===== src/rtl/vga_pkg.sv =====
// Shared constants for the VGA rectangle fill engine.
//   Frame geometry (160x120 logical pixels), bus widths, fill FSM state
//   encoding and small helpers for clamping and row-base computation.
package vga_pkg;

    localparam int unsigned SCREEN_W = 160;
    localparam int unsigned SCREEN_H = 120;
    localparam int unsigned ADDR_W   = 15;
    localparam int unsigned COLOR_W  = 3;
    localparam int unsigned X_W      = 8;
    localparam int unsigned Y_W      = 7;

    localparam logic [X_W-1:0]    X_MAX      = X_W'(SCREEN_W - 1);
    localparam logic [Y_W-1:0]    Y_MAX      = Y_W'(SCREEN_H - 1);
    localparam logic [ADDR_W-1:0] ROW_STRIDE = ADDR_W'(SCREEN_W);

    // Fill FSM state encoding
    localparam int unsigned ST_W = 3;
    localparam logic [ST_W-1:0] StIdle  = 3'd0;
    localparam logic [ST_W-1:0] StSetup = 3'd1;
    localparam logic [ST_W-1:0] StWrite = 3'd2;
    localparam logic [ST_W-1:0] StGap   = 3'd3;
    localparam logic [ST_W-1:0] StDone  = 3'd4;

    // y*160 as (y<<7)+(y<<5); max 119*160 = 19040, fits ADDR_W.
    function automatic logic [ADDR_W-1:0] row_base_of(input logic [Y_W-1:0] y);
        logic [ADDR_W-1:0] y_ext;
        y_ext = ADDR_W'(y);
        return (y_ext << 7) + (y_ext << 5);
    endfunction

    function automatic logic [X_W-1:0] clamp_x(input logic [X_W-1:0] x);
        return (x > X_MAX) ? X_MAX : x;
    endfunction

    function automatic logic [Y_W-1:0] clamp_y(input logic [Y_W-1:0] y);
        return (y > Y_MAX) ? Y_MAX : y;
    endfunction

endpackage


===== src/rtl/vga_rect_filler_if.sv =====
// Command and video-memory write bus of the rectangle fill engine.
//   master : command source / write-port consumer (drives cmd_*)
//   slave  : the fill engine (drives cmd_ready, busy, done and the write port)
interface vga_rect_filler_if;
    import vga_pkg::*;

    logic               cmd_valid;
    logic               cmd_ready;
    logic [X_W-1:0]     cmd_x0;
    logic [X_W-1:0]     cmd_x1;
    logic [Y_W-1:0]     cmd_y0;
    logic [Y_W-1:0]     cmd_y1;
    logic [COLOR_W-1:0] cmd_color;
    logic               busy;
    logic               done;
    logic [ADDR_W-1:0]  data_addr;
    logic [COLOR_W-1:0] data_in;
    logic               write_enable;

    modport master (
        output cmd_valid, cmd_x0, cmd_x1, cmd_y0, cmd_y1, cmd_color,
        input  cmd_ready, busy, done, data_addr, data_in, write_enable
    );

    modport slave (
        input  cmd_valid, cmd_x0, cmd_x1, cmd_y0, cmd_y1, cmd_color,
        output cmd_ready, busy, done, data_addr, data_in, write_enable
    );

endinterface


===== src/rtl/rect_raster_counter.sv =====
// Raster-order pixel stepper for one rectangle.
//   clk, rst_n        : clock, async active-low reset
//   load              : latch bounds and start at (x_start, y_start)
//   step              : advance to the next pixel in raster order
//   x_start/x_end     : clamped column bounds (inclusive)
//   y_start/y_end     : clamped row bounds (inclusive)
//   next_addr         : address of the pixel the counter will hold after this edge
//   last_pixel        : current pixel is the bottom-right corner
module rect_raster_counter
    import vga_pkg::*;
(
    input  logic              clk,
    input  logic              rst_n,
    input  logic              load,
    input  logic              step,
    input  logic [X_W-1:0]    x_start,
    input  logic [X_W-1:0]    x_end,
    input  logic [Y_W-1:0]    y_start,
    input  logic [Y_W-1:0]    y_end,
    output logic [ADDR_W-1:0] next_addr,
    output logic              last_pixel
);

    logic [X_W-1:0]    x_q, x_d, x0_q, x1_q;
    logic [Y_W-1:0]    y_q, y_d, y1_q;
    logic [ADDR_W-1:0] row_q, row_d;

    always_comb begin
        x_d   = x_q;
        y_d   = y_q;
        row_d = row_q;
        if (load) begin
            x_d   = x_start;
            y_d   = y_start;
            row_d = row_base_of(y_start);
        end else if (step) begin
            if (x_q == x1_q) begin
                x_d   = x0_q;
                y_d   = y_q + Y_W'(1);
                row_d = row_q + ROW_STRIDE;
            end else begin
                x_d = x_q + X_W'(1);
            end
        end
    end

    // Exposing the next-state address lets the owner register it on the same
    // edge the counter moves, so the write port stays fully registered.
    assign next_addr  = row_d + ADDR_W'(x_d);
    assign last_pixel = (x_q == x1_q) && (y_q == y1_q);

    always_ff @(posedge clk or negedge rst_n) begin
        if (!rst_n) begin
            x_q   <= '0;
            y_q   <= '0;
            row_q <= '0;
            x0_q  <= '0;
            x1_q  <= '0;
            y1_q  <= '0;
        end else begin
            x_q   <= x_d;
            y_q   <= y_d;
            row_q <= row_d;
            if (load) begin
                x0_q <= x_start;
                x1_q <= x_end;
                y1_q <= y_end;
            end
        end
    end

endmodule


===== src/rtl/vga_rect_filler.sv =====
// Rectangle fill engine for the VGA controller's video memory.
//   Accepts one fill command (inclusive corners + colour) and emits one
//   single-cycle pixel write per pixel in raster order, each followed by
//   WR_GAP idle cycles so the controller can finish its read-modify-write.
//   clk, rst_n : clock, async active-low reset
//   bus        : slave side of vga_rect_filler_if (command handshake,
//                busy/done status, data_addr/data_in/write_enable port)
module vga_rect_filler
    import vga_pkg::*;
#(
    parameter int unsigned WR_GAP = 1
) (
    input logic              clk,
    input logic              rst_n,
    vga_rect_filler_if.slave bus
);

    localparam int unsigned GapW = (WR_GAP > 1) ? $clog2(WR_GAP) : 1;
    localparam logic [GapW-1:0] GapLast = GapW'(WR_GAP - 1);

    logic [ST_W-1:0]    state_q, state_d;
    logic [GapW-1:0]    gap_q, gap_d;

    logic [X_W-1:0]     x0_q, x1_q;
    logic [Y_W-1:0]     y0_q, y1_q;
    logic [COLOR_W-1:0] color_q;

    logic               cmd_ready_q, busy_q, done_q, we_q;
    logic [ADDR_W-1:0]  addr_q;
    logic [COLOR_W-1:0] data_q;

    logic               accept;
    logic               load, step;
    logic               empty;
    logic [X_W-1:0]     x0_c, x1_c;
    logic [Y_W-1:0]     y0_c, y1_c;
    logic [ADDR_W-1:0]  next_addr;
    logic               last_pixel;

    assign accept = bus.cmd_valid && (state_q == StIdle);

    assign x0_c  = clamp_x(x0_q);
    assign x1_c  = clamp_x(x1_q);
    assign y0_c  = clamp_y(y0_q);
    assign y1_c  = clamp_y(y1_q);
    assign empty = (x0_c > x1_c) || (y0_c > y1_c);

    rect_raster_counter u_counter (
        .clk        (clk),
        .rst_n      (rst_n),
        .load       (load),
        .step       (step),
        .x_start    (x0_c),
        .x_end      (x1_c),
        .y_start    (y0_c),
        .y_end      (y1_c),
        .next_addr  (next_addr),
        .last_pixel (last_pixel)
    );

    always_comb begin
        state_d = state_q;
        gap_d   = gap_q;
        load    = 1'b0;
        step    = 1'b0;
        case (state_q)
            StIdle: begin
                if (accept) begin
                    state_d = StSetup;
                end
            end
            StSetup: begin
                if (empty) begin
                    state_d = StDone;
                end else begin
                    load    = 1'b1;
                    state_d = StWrite;
                end
            end
            StWrite: begin
                gap_d   = '0;
                state_d = StGap;
            end
            StGap: begin
                if (gap_q == GapLast) begin
                    if (last_pixel) begin
                        state_d = StDone;
                    end else begin
                        step    = 1'b1;
                        state_d = StWrite;
                    end
                end else begin
                    gap_d = gap_q + GapW'(1);
                end
            end
            StDone: begin
                state_d = StIdle;
            end
            default: begin
                state_d = StIdle;
            end
        endcase
    end

    always_ff @(posedge clk or negedge rst_n) begin
        if (!rst_n) begin
            state_q <= StIdle;
            gap_q   <= '0;
        end else begin
            state_q <= state_d;
            gap_q   <= gap_d;
        end
    end

    // Command is captured on accept so cmd_* may change during the fill.
    always_ff @(posedge clk or negedge rst_n) begin
        if (!rst_n) begin
            x0_q    <= '0;
            x1_q    <= '0;
            y0_q    <= '0;
            y1_q    <= '0;
            color_q <= '0;
        end else if (accept) begin
            x0_q    <= bus.cmd_x0;
            x1_q    <= bus.cmd_x1;
            y0_q    <= bus.cmd_y0;
            y1_q    <= bus.cmd_y1;
            color_q <= bus.cmd_color;
        end
    end

    // Outputs are registered from the next state so they line up with state_q.
    always_ff @(posedge clk or negedge rst_n) begin
        if (!rst_n) begin
            cmd_ready_q <= 1'b1;
            busy_q      <= 1'b0;
            done_q      <= 1'b0;
            we_q        <= 1'b0;
            addr_q      <= '0;
            data_q      <= '0;
        end else begin
            cmd_ready_q <= (state_d == StIdle);
            busy_q      <= (state_d != StIdle);
            done_q      <= (state_d == StDone);
            we_q        <= (state_d == StWrite);
            if (state_d == StWrite) begin
                addr_q <= next_addr;
                data_q <= color_q;
            end
        end
    end

    assign bus.cmd_ready    = cmd_ready_q;
    assign bus.busy         = busy_q;
    assign bus.done         = done_q;
    assign bus.write_enable = we_q;
    assign bus.data_addr    = addr_q;
    assign bus.data_in      = data_q;

endmodule

===== src/flat_wrapper.sv =====
// flat-port wrapper written by rule: the top's interface ports become plain ports
module vga_rect_filler_flat import vga_pkg::*;
#(
    parameter int unsigned WR_GAP = 1
)
  (clk, rst_n, bus_cmd_valid, bus_cmd_x0, bus_cmd_x1, bus_cmd_y0, bus_cmd_y1, bus_cmd_color, bus_cmd_ready, bus_busy, bus_done, bus_data_addr, bus_data_in, bus_write_enable);
  vga_rect_filler_if bus_i ();
  input logic clk;
  input logic rst_n;
  input wire logic [$bits(bus_i.cmd_valid)-1:0] bus_cmd_valid;
  input wire logic [$bits(bus_i.cmd_x0)-1:0] bus_cmd_x0;
  input wire logic [$bits(bus_i.cmd_x1)-1:0] bus_cmd_x1;
  input wire logic [$bits(bus_i.cmd_y0)-1:0] bus_cmd_y0;
  input wire logic [$bits(bus_i.cmd_y1)-1:0] bus_cmd_y1;
  input wire logic [$bits(bus_i.cmd_color)-1:0] bus_cmd_color;
  output wire logic [$bits(bus_i.cmd_ready)-1:0] bus_cmd_ready;
  output wire logic [$bits(bus_i.busy)-1:0] bus_busy;
  output wire logic [$bits(bus_i.done)-1:0] bus_done;
  output wire logic [$bits(bus_i.data_addr)-1:0] bus_data_addr;
  output wire logic [$bits(bus_i.data_in)-1:0] bus_data_in;
  output wire logic [$bits(bus_i.write_enable)-1:0] bus_write_enable;
  assign bus_i.cmd_valid = bus_cmd_valid;
  assign bus_i.cmd_x0 = bus_cmd_x0;
  assign bus_i.cmd_x1 = bus_cmd_x1;
  assign bus_i.cmd_y0 = bus_cmd_y0;
  assign bus_i.cmd_y1 = bus_cmd_y1;
  assign bus_i.cmd_color = bus_cmd_color;
  assign bus_cmd_ready = bus_i.cmd_ready;
  assign bus_busy = bus_i.busy;
  assign bus_done = bus_i.done;
  assign bus_data_addr = bus_i.data_addr;
  assign bus_data_in = bus_i.data_in;
  assign bus_write_enable = bus_i.write_enable;
  vga_rect_filler #(.WR_GAP(WR_GAP)) u_core (.clk(clk), .rst_n(rst_n), .bus(bus_i));
endmodule

===== config.mk =====
export PLATFORM = asap7
export DESIGN_NAME = vga_rect_filler_flat
export DESIGN_NICKNAME = d
export VERILOG_FILES = /design/src/rtl/vga_pkg.sv /design/src/rtl/vga_rect_filler_if.sv /design/src/rtl/rect_raster_counter.sv /design/src/rtl/vga_rect_filler.sv /design/src/flat_wrapper.sv
export SDC_FILE = /design/constraint.sdc
export NUM_CORES = 1
export LEC_CHECK = 0
export BUFFER_PORTS_ARGS = -buffer_cell BUFx4_ASAP7_75t_R
export CAP_MARGIN = 20
export CORE_ASPECT_RATIO = 0.7
export CORE_MARGIN = 1.2
export CORE_UTILIZATION = 54
export CORNER = TC
export CTS_CLUSTER_SIZE = 30
export DETAILED_ROUTE_END_ITERATION = 10
export MAX_ROUTING_LAYER = M5
export PLACE_DENSITY = 0.84
export REMOVE_ABC_BUFFERS = 1
export SLEW_MARGIN = 20
export SYNTH_ARGS = -nofsm -noshare
export SYNTH_HDL_FRONTEND = slang
export SYNTH_SLANG_ARGS = --single-unit

===== constraint.sdc =====
# times in ps, capacitances in fF
create_clock -name clk -period 1900 [get_ports clk]
set_input_delay 285 -clock clk [delete_from_list [all_inputs] [get_ports clk]]
set_output_delay 285 -clock clk [all_outputs]
set_load 5 [all_outputs]

==> reports/metrics.yaml, run 1 <==
run_status:
  status: "finished, final reports clean"
sta:
  setup_viol: 0
  fin_ws_ps: 1127
  min_period_over_period: 0.407
  period_minus_slack_ps: 773
  finalSetupTns_ps: 0
  worst_pin_slew_ps: 212
  fin_worst_skew_ps: 7.27
  slew_headroom: 0.336
  fmax_ghz: 1.29
  slew_viol_final: 0
  finalHoldViolCount: 0
  rsz0062_at_grt: "no"
floorplanning:
  start_util: 0.563
  pin_count: 58
  row_count: 40
  fp.dieArea_um2: 251
  core_area_um2: 173
  die_y_um: 13.6
  die_x_um: 18.4
cts:
  clockBufferDepth: 2
  cts.repair.resized: 0
  htreeDepth: 3
  clockRootBuffer: "BUFx4"
  postCtsSetupRepairBufs: 0
  clkTransAtPathRegs_ps: 34
  clock-sinks: 110
  numCtsBuffers: 9
  clk_latency_ps: 72
  cts_tree: "done"
  postCtsHoldBufs: 0
worst_setup_path:
  critPathMaxFanout: 75
  critPathRequiredTime_ps: 1954
  critPathKind: "reg -> reg"
  critPathArrivalTime_ps: 827
  end_kind: "flip-flop"
  startpoint_type: "flip-flop"
power:
  seqPwrFrac: 0.324
  p_switching_uw: 190
  power_frac_comb: 0.588
  p_total_uw: 440
  intPower_uw: 250
  p_sw_frac: 0.432
  leakagePower_uw: 0.0733
  powerDensity_nw_per_um2: 4040
  clock_power_share: 0.087
  peakVddDrop_uv: 1650
route:
  drt_iter0_drc: 164
  dr_total_vias: 6645
  drc: 0
  routed_wl_mm: 1.83
  ant_nets: 0
  firstDrtPassIters: 4
  wire_per_inst_um: 2.04
  via_per_inst: 7.38
global_route:
  grt_pass1_wl_mm: 2.99
  grt_pass1_vias: 5989
  grt_overflow: 0
  grt_max_degree: 76
  grt_use_total: 0.119
layout:
  drive_above_1_share: 0.288
  n_antenna_cell: 0
  final_util: 0.631
  nets: 855
  regArea_um2: 41.7
  fin_cells: 900
  multi_input_area_um2: 49.3
  fillers: 856
  syn_to_final_growth_pct: 12.2
synth:
  synth_ff_type: "DFFASRHQNx1"
  synth.most_common_cell: "DFFASRHQNx1"
  synth_xor_xnor_area_share: 0.0761
  synthTopCellsByCount: "110 x DFFASRHQNx1, 79 x AO21x1, 63 x INVx1, 40 x NOR2x1"
  yosys.area_share.simple: 0.192
  netlist_instances: 673
  yosys.area_share.adder: 0.0138
  synth_compound_area_frac: 0.226
  synth_cell_types: 45
  synth_comb_area_leader: "compound AO/OA/AOI/OAI gates"
  yosys_register_bits: 110
  syn_area_um2: 97.1
  yosysTopAreaCell: "DFFASRHQNx1"
  yosysTopAreaCellShare: 0.429
  yosysWarnings: 1
  synth_area_per_cell_um2: 0.144
  yosysSeqAreaShare: 0.429
  synth.area.top_cells: "DFFASRHQNx1 43%, AO21x1 7.1%, XNOR2x2 5.0%"
  synth-async-reset-ratio: 1.00
placed_design:
  dp_slack_ps: 1140
  numPlacedInstances: 884
  portBuffers: 57
  dpl.hpwl_mm: 1.37
  gp_congestion: 0.615
worst_hold_path:
  hp-class: "reg -> reg"
run:
  cap_violations: 0
[routing by layer]
| layer | part of all wire | wire (um) | up-vias | GRT usage |
|---|---|---|---|---|
| M2 | 0.41 | 760 | 3693 | 0.245 |
| M3 | 0.45 | 828 | 468 | 0.162 |
| M7 | 0 | 0 | - | - |
| M1 | - | - | 2456 | - |
| M6 | 0 | 0 | 0 | - |
| M4 | 0.12 | 218 | 28 | 0.0242 |
| M5 | 0.014 | 25 | 0 | 0.0164 |
[cell type report]
cell class,instances,share of cell area
clock buffer,10,0.0103
clock inverter,6,0.00602
tap,80,0.0214
tie,110,0.0442
inverter,64,0.0258
multi-input combinational,459,0.453
timing repair buffer,61,0.0566
sequential,110,0.383
[flip-flops by register name (all words and copies together), names as in the netlist]
signal                   cells
u_core.bus.data_addr        15
u_core.u_counter.row_q      15
u_core.u_counter.x0_q        8
u_core.u_counter.x1_q        8
u_core.u_counter.x_q         8
u_core.x0_q                  8
u_core.x1_q                  8
u_core.u_counter.y1_q        7
u_core.u_counter.y_q         7
u_core.y0_q                  7
u_core.y1_q                  7
u_core.bus.data_in           3
u_core.color_q               3
u_core.state_q               2
u_core.bus.busy              1
u_core.bus.cmd_ready         1
u_core.bus.done              1
u_core.bus.write_enable      1
[cell usage in the layout (no fill, tap or decap), drive strengths merged, types with 7 or more instances in the layout]
cell,netlist,final
INV,64,70
NAND2,39,39
AND2,38,38
OA21,32,32
AND3,26,26
OR4,9,9
NOR2,40,40
OR2,14,14
XOR2,16,16
AO21,79,79
OA211,13,13
OAI22,7,7
OR3,21,21
OAI21,15,15
TIEHI,1,110
AO32,8,8
AND4,10,10
XNOR2,30,30
AO22,7,7
BUF,39,71
DFFASRHQN,110,110
AOI21,23,23
[power by group through the flow]
stage               registers [uW]  logic (uW)  clock network (uW)
global placement               144         254                   0
detailed placement             145         258                   0
floorplan                      139         223                   0
global route                   145         271                40.5
finish                         143         259                38.4
CTS                            143         259                38.7
[critical path: stages, from the launching register on]
cell and delay [ps]:
DFFASRHQNx1 100, OR4x2 69, AO21x1 26, OA211x2 37, OA21x2 25, OA211x2 40, OAI21x1 11, BUFx3 96
AOI21x1 45, FAx1 47, MAJx2 36, MAJx2 24, OAI21x1 12, AO32x1 39, AO32x1 62, XOR2x2 48
AO21x1 18
[worst paths after layout]
path | cells past startpoint | to | start | slack (ps)
max | 16 | u_core.bus.data_addr[8]$_DFFE_PN0P_ | u_core.y0_q[5]$_DFFE_PN0P_ | 1127
min in group asynchronous | 1 | u_core.bus.data_addr[12]$_DFFE_PN0P_ | rst_n | 222
max in group asynchronous | 2 | u_core.bus.cmd_ready$_DFF_PN1_ | rst_n | 1479
min reg2reg | 1 | u_core.u_counter.x0_q[7]$_DFFE_PN0P_ | u_core.u_counter.x0_q[7]$_DFFE_PN0P_ | 58
min | 1 | u_core.u_counter.x0_q[7]$_DFFE_PN0P_ | u_core.u_counter.x0_q[7]$_DFFE_PN0P_ | 58
max reg2reg | 16 | u_core.bus.data_addr[8]$_DFFE_PN0P_ | u_core.y0_q[5]$_DFFE_PN0P_ | 1127
[metrics by stage]
step	hold slack [ps]	cell area (um2)
finish	57.9	109
global route	60.1	109
CTS	57.7	109
detailed placement	59.4	107
global placement	58.8	107
floorplan	55.4	98.6
[cell families (layout without fill, tap and decap cells)]
logic type	after synthesis	after routing
xor+xnor	46	46
flops	110	110
fa+ha+maj	8	8
simple gates	205	205
compound gates	200	200
other cells	1	110
buf+inv	103	141
No activity file was read; power rests on OpenSTA's default activity.
==> run 2, diff against run 1 <==
- PLACE_DENSITY: 0.84 -> 0.87
- clock period: 1900 -> 620 ps (I/O delays scaled with it)
==> run 2 against run 1 <==
Effect of this change: hold slack got worse by 24 ps; non-clock buffer count increased by 22; sequential power increased to 2.9 times the previous value; critical path depth decreased by 2; final cell count increased by 2.6%; power increased to 3.1 times the previous value; design area increased by 1.9%; die area unchanged; core utilization increased by 1.2 points; worst setup slack got worse by 1100 ps.
==> reports/metrics.yaml, run 2 (same netlist as run 1, synthesis figures left out) <==
cts:
  clkTransAtPathRegs_ps: 32  # about the same
  clock-sinks: 110  # unchanged
  clk_latency_ps: 70  # -3 ps
  htreeDepth: 3  # unchanged
  clockRootBuffer: "BUFx4"
  clockBufferDepth: 2  # unchanged
  numCtsBuffers: 9  # unchanged
  cts_tree: "done"
sta:
  fin_ws_ps: 23.9  # -1103 ps
  finalHoldViolCount: 0  # unchanged
  fin_worst_skew_ps: 6.00  # -1.28 ps
  fmax_ghz: 1.68  # +30%
  min_period_over_period: 0.961  # +0.555
  slew_headroom: 0.187  # -0.149
  timing.hold.ws_ps: 33.7  # -24.2 ps
  setup_viol: 0  # unchanged
  slew_viol_final: 0  # unchanged
  period_minus_slack_ps: 596  # -177 ps
  finalSetupTns_ps: 0  # unchanged
  worst_pin_slew_ps: 260  # +47.8 ps
  rsz0062_at_grt: "no"
power:
  p_sw_frac: 0.427  # -0.00501
  clock_power_share: 0.079  # -0.008
  p_switching_uw: 587  # +210%
  leakagePower_uw: 0.0765  # +4.4%
  seqPwrFrac: 0.305  # -0.019
  intPower_uw: 789  # +220%
  power_frac_comb: 0.615  # +0.027
  peakVddDrop_uv: 5990  # +260%
  powerDensity_nw_per_um2: 12400  # +210%
floorplanning:
  die_y_um: 13.6  # unchanged
  die_x_um: 18.4  # unchanged
  row_count: 40  # unchanged
  start_util: 0.563  # unchanged
  core_area_um2: 173  # unchanged
  pin_count: 58  # unchanged
  fp.dieArea_um2: 251  # unchanged
worst_setup_path:
  critPathRequiredTime_ps: 674  # -1280 ps
  cp-startpoint: "u_core.x1_q[7]$_DFFE_PN0P_"
  critPathMaxFanout: 73  # -2.7%
  critPathKind: "reg -> reg"
  critPathArrivalTime_ps: 650  # -177 ps
  r2r-start: "u_core.x1_q[7]$_DFFE_PN0P_"
  end_kind: "flip-flop"
  startpoint_type: "flip-flop"
route:
  firstDrtPassIters: 4  # unchanged
  via_per_inst: 7.23  # -2.1%
  drc: 0  # unchanged
  dr_total_vias: 6674  # +0.44%
  drt_iter0_drc: 171  # +4.3%
  wire_per_inst_um: 1.99  # -2.1%
  ant_nets: 0  # unchanged
  routed_wl_mm: 1.84  # +0.44%
global_route:
  grt_pass1_vias: 5956  # -0.55%
  grt_max_degree: 75  # -1.3%
  grt_use_total: 0.121  # +0.00213
  grt_overflow: 0  # unchanged
  grt_pass1_wl_mm: 3.02  # +0.97%
placed_design:
  dpl_cell_area_um2: 109  # +1.8%
  dpl.hpwl_mm: 1.39  # +1.4%
  dp_slack_ps: -2.56  # -1142 ps
  gp_congestion: 0.635  # +3.2%
  numPlacedInstances: 905  # +2.4%
  portBuffers: 57  # unchanged
layout:
  design_area_um2: 111  # +1.9%
  fin_cells: 923  # +2.6%
  fillers: 857  # +0.12%
  syn_to_final_growth_pct: 14.3
  n_antenna_cell: 0  # unchanged
  nets: 878  # +2.7%
  drive_above_1_share: 0.310  # +0.0218
  mostFrequentLayoutCells: "110 x DFFASRHQNx1, 110 x TIEHIx1, 78 x AO21x1"
worst_hold_path:
  hp-class: "in -> async"
run:
  cap_violations: 0  # unchanged
run_status:
  status: "finished, final reports clean"
run 2: cell types whose count changed in the layout (fill, tap and decap cells not counted), sizes merged:
cell	previous run	this run
BUF	71	93
AO32	8	9
run 2: metal layers:
metal | share of wire | wire length, um | up-vias | GRT usage
M7 | 0 | 0 | - | -
M5 | 0.014 | 26 | 0 | 0.0161
M2 | 0.42 | 773 | 3642 | 0.254
M6 | 0 | 0 | 0 | -
M1 | - | - | 2505 | -
M3 | 0.44 | 806 | 501 | 0.161
M4 | 0.13 | 233 | 26 | 0.0251
run 2: worst paths after layout:
check / cells past startpoint / slack [ps] / end
max reg2reg: 14 / 24 / u_core.bus.data_addr[8]$_DFFE_PN0P_
max in group asynchronous: 2 / 461 / u_core.u_counter.x0_q[4]$_DFFE_PN0P_
min in group clk: 2 / 46 / u_core.x0_q[5]$_DFFE_PN0P_
min: 1 / 34 / u_core.u_counter.row_q[14]$_DFF_PN0_
min reg2reg: 1 / 57 / u_core.u_counter.x0_q[7]$_DFFE_PN0P_
max: 14 / 24 / u_core.bus.data_addr[8]$_DFFE_PN0P_
run 2: what timing repair did:
action,in CTS,in global routing
gates cloned,0,1
endpoints found under the setup margin,2,6
setup buffers,0,1
hold buffers,0,0
resized for setup,1,2
pin swaps,0,2
run 2: per-stage QoR:
stage / util / total power (uW)
final: 0.643 / 1380
after global placement: 0.632 / 1250
after detailed placement: 0.632 / 1260
after floorplan: - / 1110
after CTS: 0.642 / 1370
after global routing: 0.643 / 1430
run 2: cell type report:
class	count	area (um2)	area share
clock inverter	6	0.554	0.00499
sequential	110	41.7	0.376
tap	80	2.33	0.0210
clock buffer	10	1.09	0.00985
multi-input combinational	460	49.5	0.446
inverter	64	2.83	0.0255
timing repair buffer	83	8.21	0.0740
tie	110	4.81	0.0434
run 2: critical path: stages (launching register included):
cell	delay, ps
DFFASRHQNx1	74
AO21x1	41
AND2x2	35
XOR2x1	22
AND3x1	31
AND4x1	36
BUFx3	25
OAI21x1	19
BUFx6f	52
AO221x1	55
NAND2x1	32
XNOR2x2	47
AO32x2	45
XOR2x2	38
AO21x1	18
run 2: power by group through the flow:
stage / Clock [uW] / Combinational [uW] / Sequential, uW
floorplan: 0 / 685 / 427
global placement: 0 / 829 / 425
detailed placement: 0 / 838 / 427
CTS: 111 / 840 / 420
global route: 117 / 885 / 427
finish: 109 / 847 / 420
==> run 3, diff against run 2 <==
- PLACE_DENSITY: 0.87 -> 0.84
- RECOVER_POWER: default -> 25
- clock period: 620 -> 605 ps (I/O delays scaled with it)
==> run 3 against run 2 <==
Effect of this change: the run now ends with slew limit unresolved; design area is 0.63% higher; final cell count is 0.43% higher; combinational power is 3.9% higher; clock skew is 1.9 ps higher.
==> reports/metrics.yaml, run 3 (same netlist as run 1, synthesis figures left out) <==
sta:
  slew_headroom: -0.0642  # -0.251
  finalHoldViolCount: 0  # unchanged
  min_period_over_period: 0.979  # +0.0176
  period_minus_slack_ps: 592  # -3.80 ps
  finalSetupTns_ps: 0  # unchanged
  timing.hold.ws_ps: 41.3  # +7.64 ps
  setup_viol: 0  # unchanged
  worst_pin_slew_ps: 341  # +80.3 ps
  fin_worst_skew_ps: 7.93  # +1.94 ps
  slew_viol_final: 75  # +75
  rsz0062_at_grt: "yes"
  fmax_ghz: 1.69  # +0.64%
layout:
  final_util: 0.647  # +0.00405
  n_antenna_cell: 0  # unchanged
  regArea_um2: 41.7  # unchanged
  nets: 882  # +0.46%
  multi_input_area_um2: 49.5  # about the same
  syn_to_final_growth_pct: 15.0
  fillers: 893  # +4.2%
  drive_above_1_share: 0.313  # +0.00326
  mostFrequentLayoutCells: "110 x DFFASRHQNx1, 110 x TIEHIx1, 77 x AO21x1"
global_route:
  grt_use_total: 0.122  # +0.00116
  grt_max_degree: 75  # unchanged
  grt_pass1_wl_mm: 3.07  # +1.6%
  grt_overflow: 0  # unchanged
  grt_pass1_vias: 6149  # +3.2%
route:
  via_per_inst: 7.39  # +2.2%
  dr_total_vias: 6848  # +2.6%
  dr_wl_m3_um: 866  # +7.4%
  firstDrtPassIters: 4  # unchanged
  routed_wl_mm: 1.90  # +3.0%
  wl_m2_um: 795  # +2.8%
  drt_iter0_drc: 104  # -39%
  wl_m4_um: 204  # -12%
  ant_nets: 0  # unchanged
  wire_per_inst_um: 2.05  # +2.6%
  drc: 0  # unchanged
worst_setup_path:
  startpoint_type: "flip-flop"
  critPathRequiredTime_ps: 658  # -16 ps
  critPathCapture: "u_core.bus.data_addr[8]$_DFFE_PN0P_"
  cp-startpoint: "u_core.y0_q[5]$_DFFE_PN0P_"
  reg2reg_to: "u_core.bus.data_addr[8]$_DFFE_PN0P_"
  reg2reg_slack_ps: 13  # -11 ps
  r2r-start: "u_core.y0_q[5]$_DFFE_PN0P_"
  end_kind: "flip-flop"
  critPathArrivalTime_ps: 645  # -5 ps
  critPathMaxFanout: 56  # -23%
  critPathKind: "reg -> reg"
  reg2regPathDepth: 13  # -1
cts:
  clockRootBuffer: "BUFx4"
  cts_tree: "done"
  postCtsHoldBufs: 0  # unchanged
  numCtsBuffers: 9  # unchanged
  htreeDepth: 3  # unchanged
  clock-sinks: 110  # unchanged
  clkTransAtPathRegs_ps: 34  # about the same
  clockBufferDepth: 2  # unchanged
  clk_latency_ps: 72  # +3 ps
  postCtsSetupRepairBufs: 0  # unchanged
placed_design:
  portBuffers: 57  # unchanged
  dpl.hpwl_mm: 1.42  # +2.7%
  gp_congestion: 0.652  # +2.6%
run:
  cap_violations: 0  # unchanged
floorplanning:
  pin_count: 58  # unchanged
  core_area_um2: 173  # unchanged
  start_util: 0.563  # unchanged
  fp.dieArea_um2: 251  # unchanged
  die_x_um: 18.4  # unchanged
  die_y_um: 13.6  # unchanged
  row_count: 40  # unchanged
power:
  leakagePower_uw: 0.0772  # +0.98%
  peakVddDrop_uv: 5840  # -2.5%
  powerDensity_nw_per_um2: 12800  # +3.1%
worst_hold_path:
  hp-class: "in -> reg"
run_status:
  status: "finished, violations left"
  violations: "slew limit"
run 3: changes by cell type in the layout (fill, tap and decap cells not counted), sizes merged:
cell,delta
BUF,+4
CKINVDC,+1
INV,-1
run 3: layer usage:
metal | vias up | global-route usage | share of wire
M2 | 3834 | 0.247 | 0.42
M4 | 32 | 0.0223 | 0.11
M5 | 0 | 0.0166 | 0.015
M7 | - | - | 0
M1 | 2514 | - | -
M6 | 0 | - | 0
M3 | 468 | 0.173 | 0.46
run 3: final cells by class:
class	instances	area share
multi-input cells	460	0.443
flip-flops and latches	110	0.373
repair buffers	87	0.0769
inverters	64	0.0252
well taps	80	0.0209
clock inverters	6	0.00783
clock buffers	10	0.00979
tie cells	110	0.0431
run 3: what timing repair did:
action / CTS / global route
hold endpoints to repair: 0 / 0
pin swaps: 0 / 3
gates cloned: 0 / 1
endpoints found under the setup margin: 5 / 6
gates resized for setup: 1 / 3
run 3: worst min path at each step:
| stage | end | slack, ps | cells past startpoint | from |
|---|---|---|---|---|
| CTS | u_core.y1_q[3]$_DFFE_PN0P_ | 42 | 2 | bus_cmd_y1[3] |
| global placement | u_core.u_counter.x0_q[7]$_DFFE_PN0P_ | 58 | 1 | u_core.u_counter.x0_q[7]$_DFFE_PN0P_ |
| global route | u_core.y1_q[1]$_DFFE_PN0P_ | 37 | 2 | bus_cmd_y1[1] |
| floorplan | u_core.u_counter.x0_q[5]$_DFFE_PN0P_ | 55 | 1 | u_core.u_counter.x0_q[5]$_DFFE_PN0P_ |
| finish | u_core.x0_q[5]$_DFFE_PN0P_ | 41 | 2 | bus_cmd_x0[5] |
| detailed placement | u_core.u_counter.x0_q[7]$_DFFE_PN0P_ | 60 | 1 | u_core.u_counter.x0_q[7]$_DFFE_PN0P_ |
run 3: worst max-delay path, stage by stage, from the launching register on:
cell and delay [ps]:
DFFASRHQNx1 71, OR4x2 62, AO21x1 25, OA211x2 36
OA21x2 25, OA211x2 40, OAI21x1 20, BUFx6f 43
AO21x1 48, XOR2x2 35, AO32x1 38, AO32x2 49
XOR2x2 38, AO21x1 18
run 3: power by group:
| group | internal [uW] | switching, uW | total [uW] |
|---|---|---|---|
| clock | 39.5 | 78.2 | 118 |
| combinational | 430 | 450 | 880 |
| sequential | 348 | 82.3 | 430 |
run 3: stage by stage:
step / area, um2 / setup slack [ps] / std cells / total power, uW
global placement: 110 / 5.36 / 910 / 1290
detailed placement: 110 / -2.13 / 910 / 1310
global route: 112 / -0.972 / 927 / 1480
CTS: 112 / 5.45 / 926 / 1420
finish: 112 / 12.7 / 927 / 1430
floorplan: 98.6 / -218 / 743 / 1140
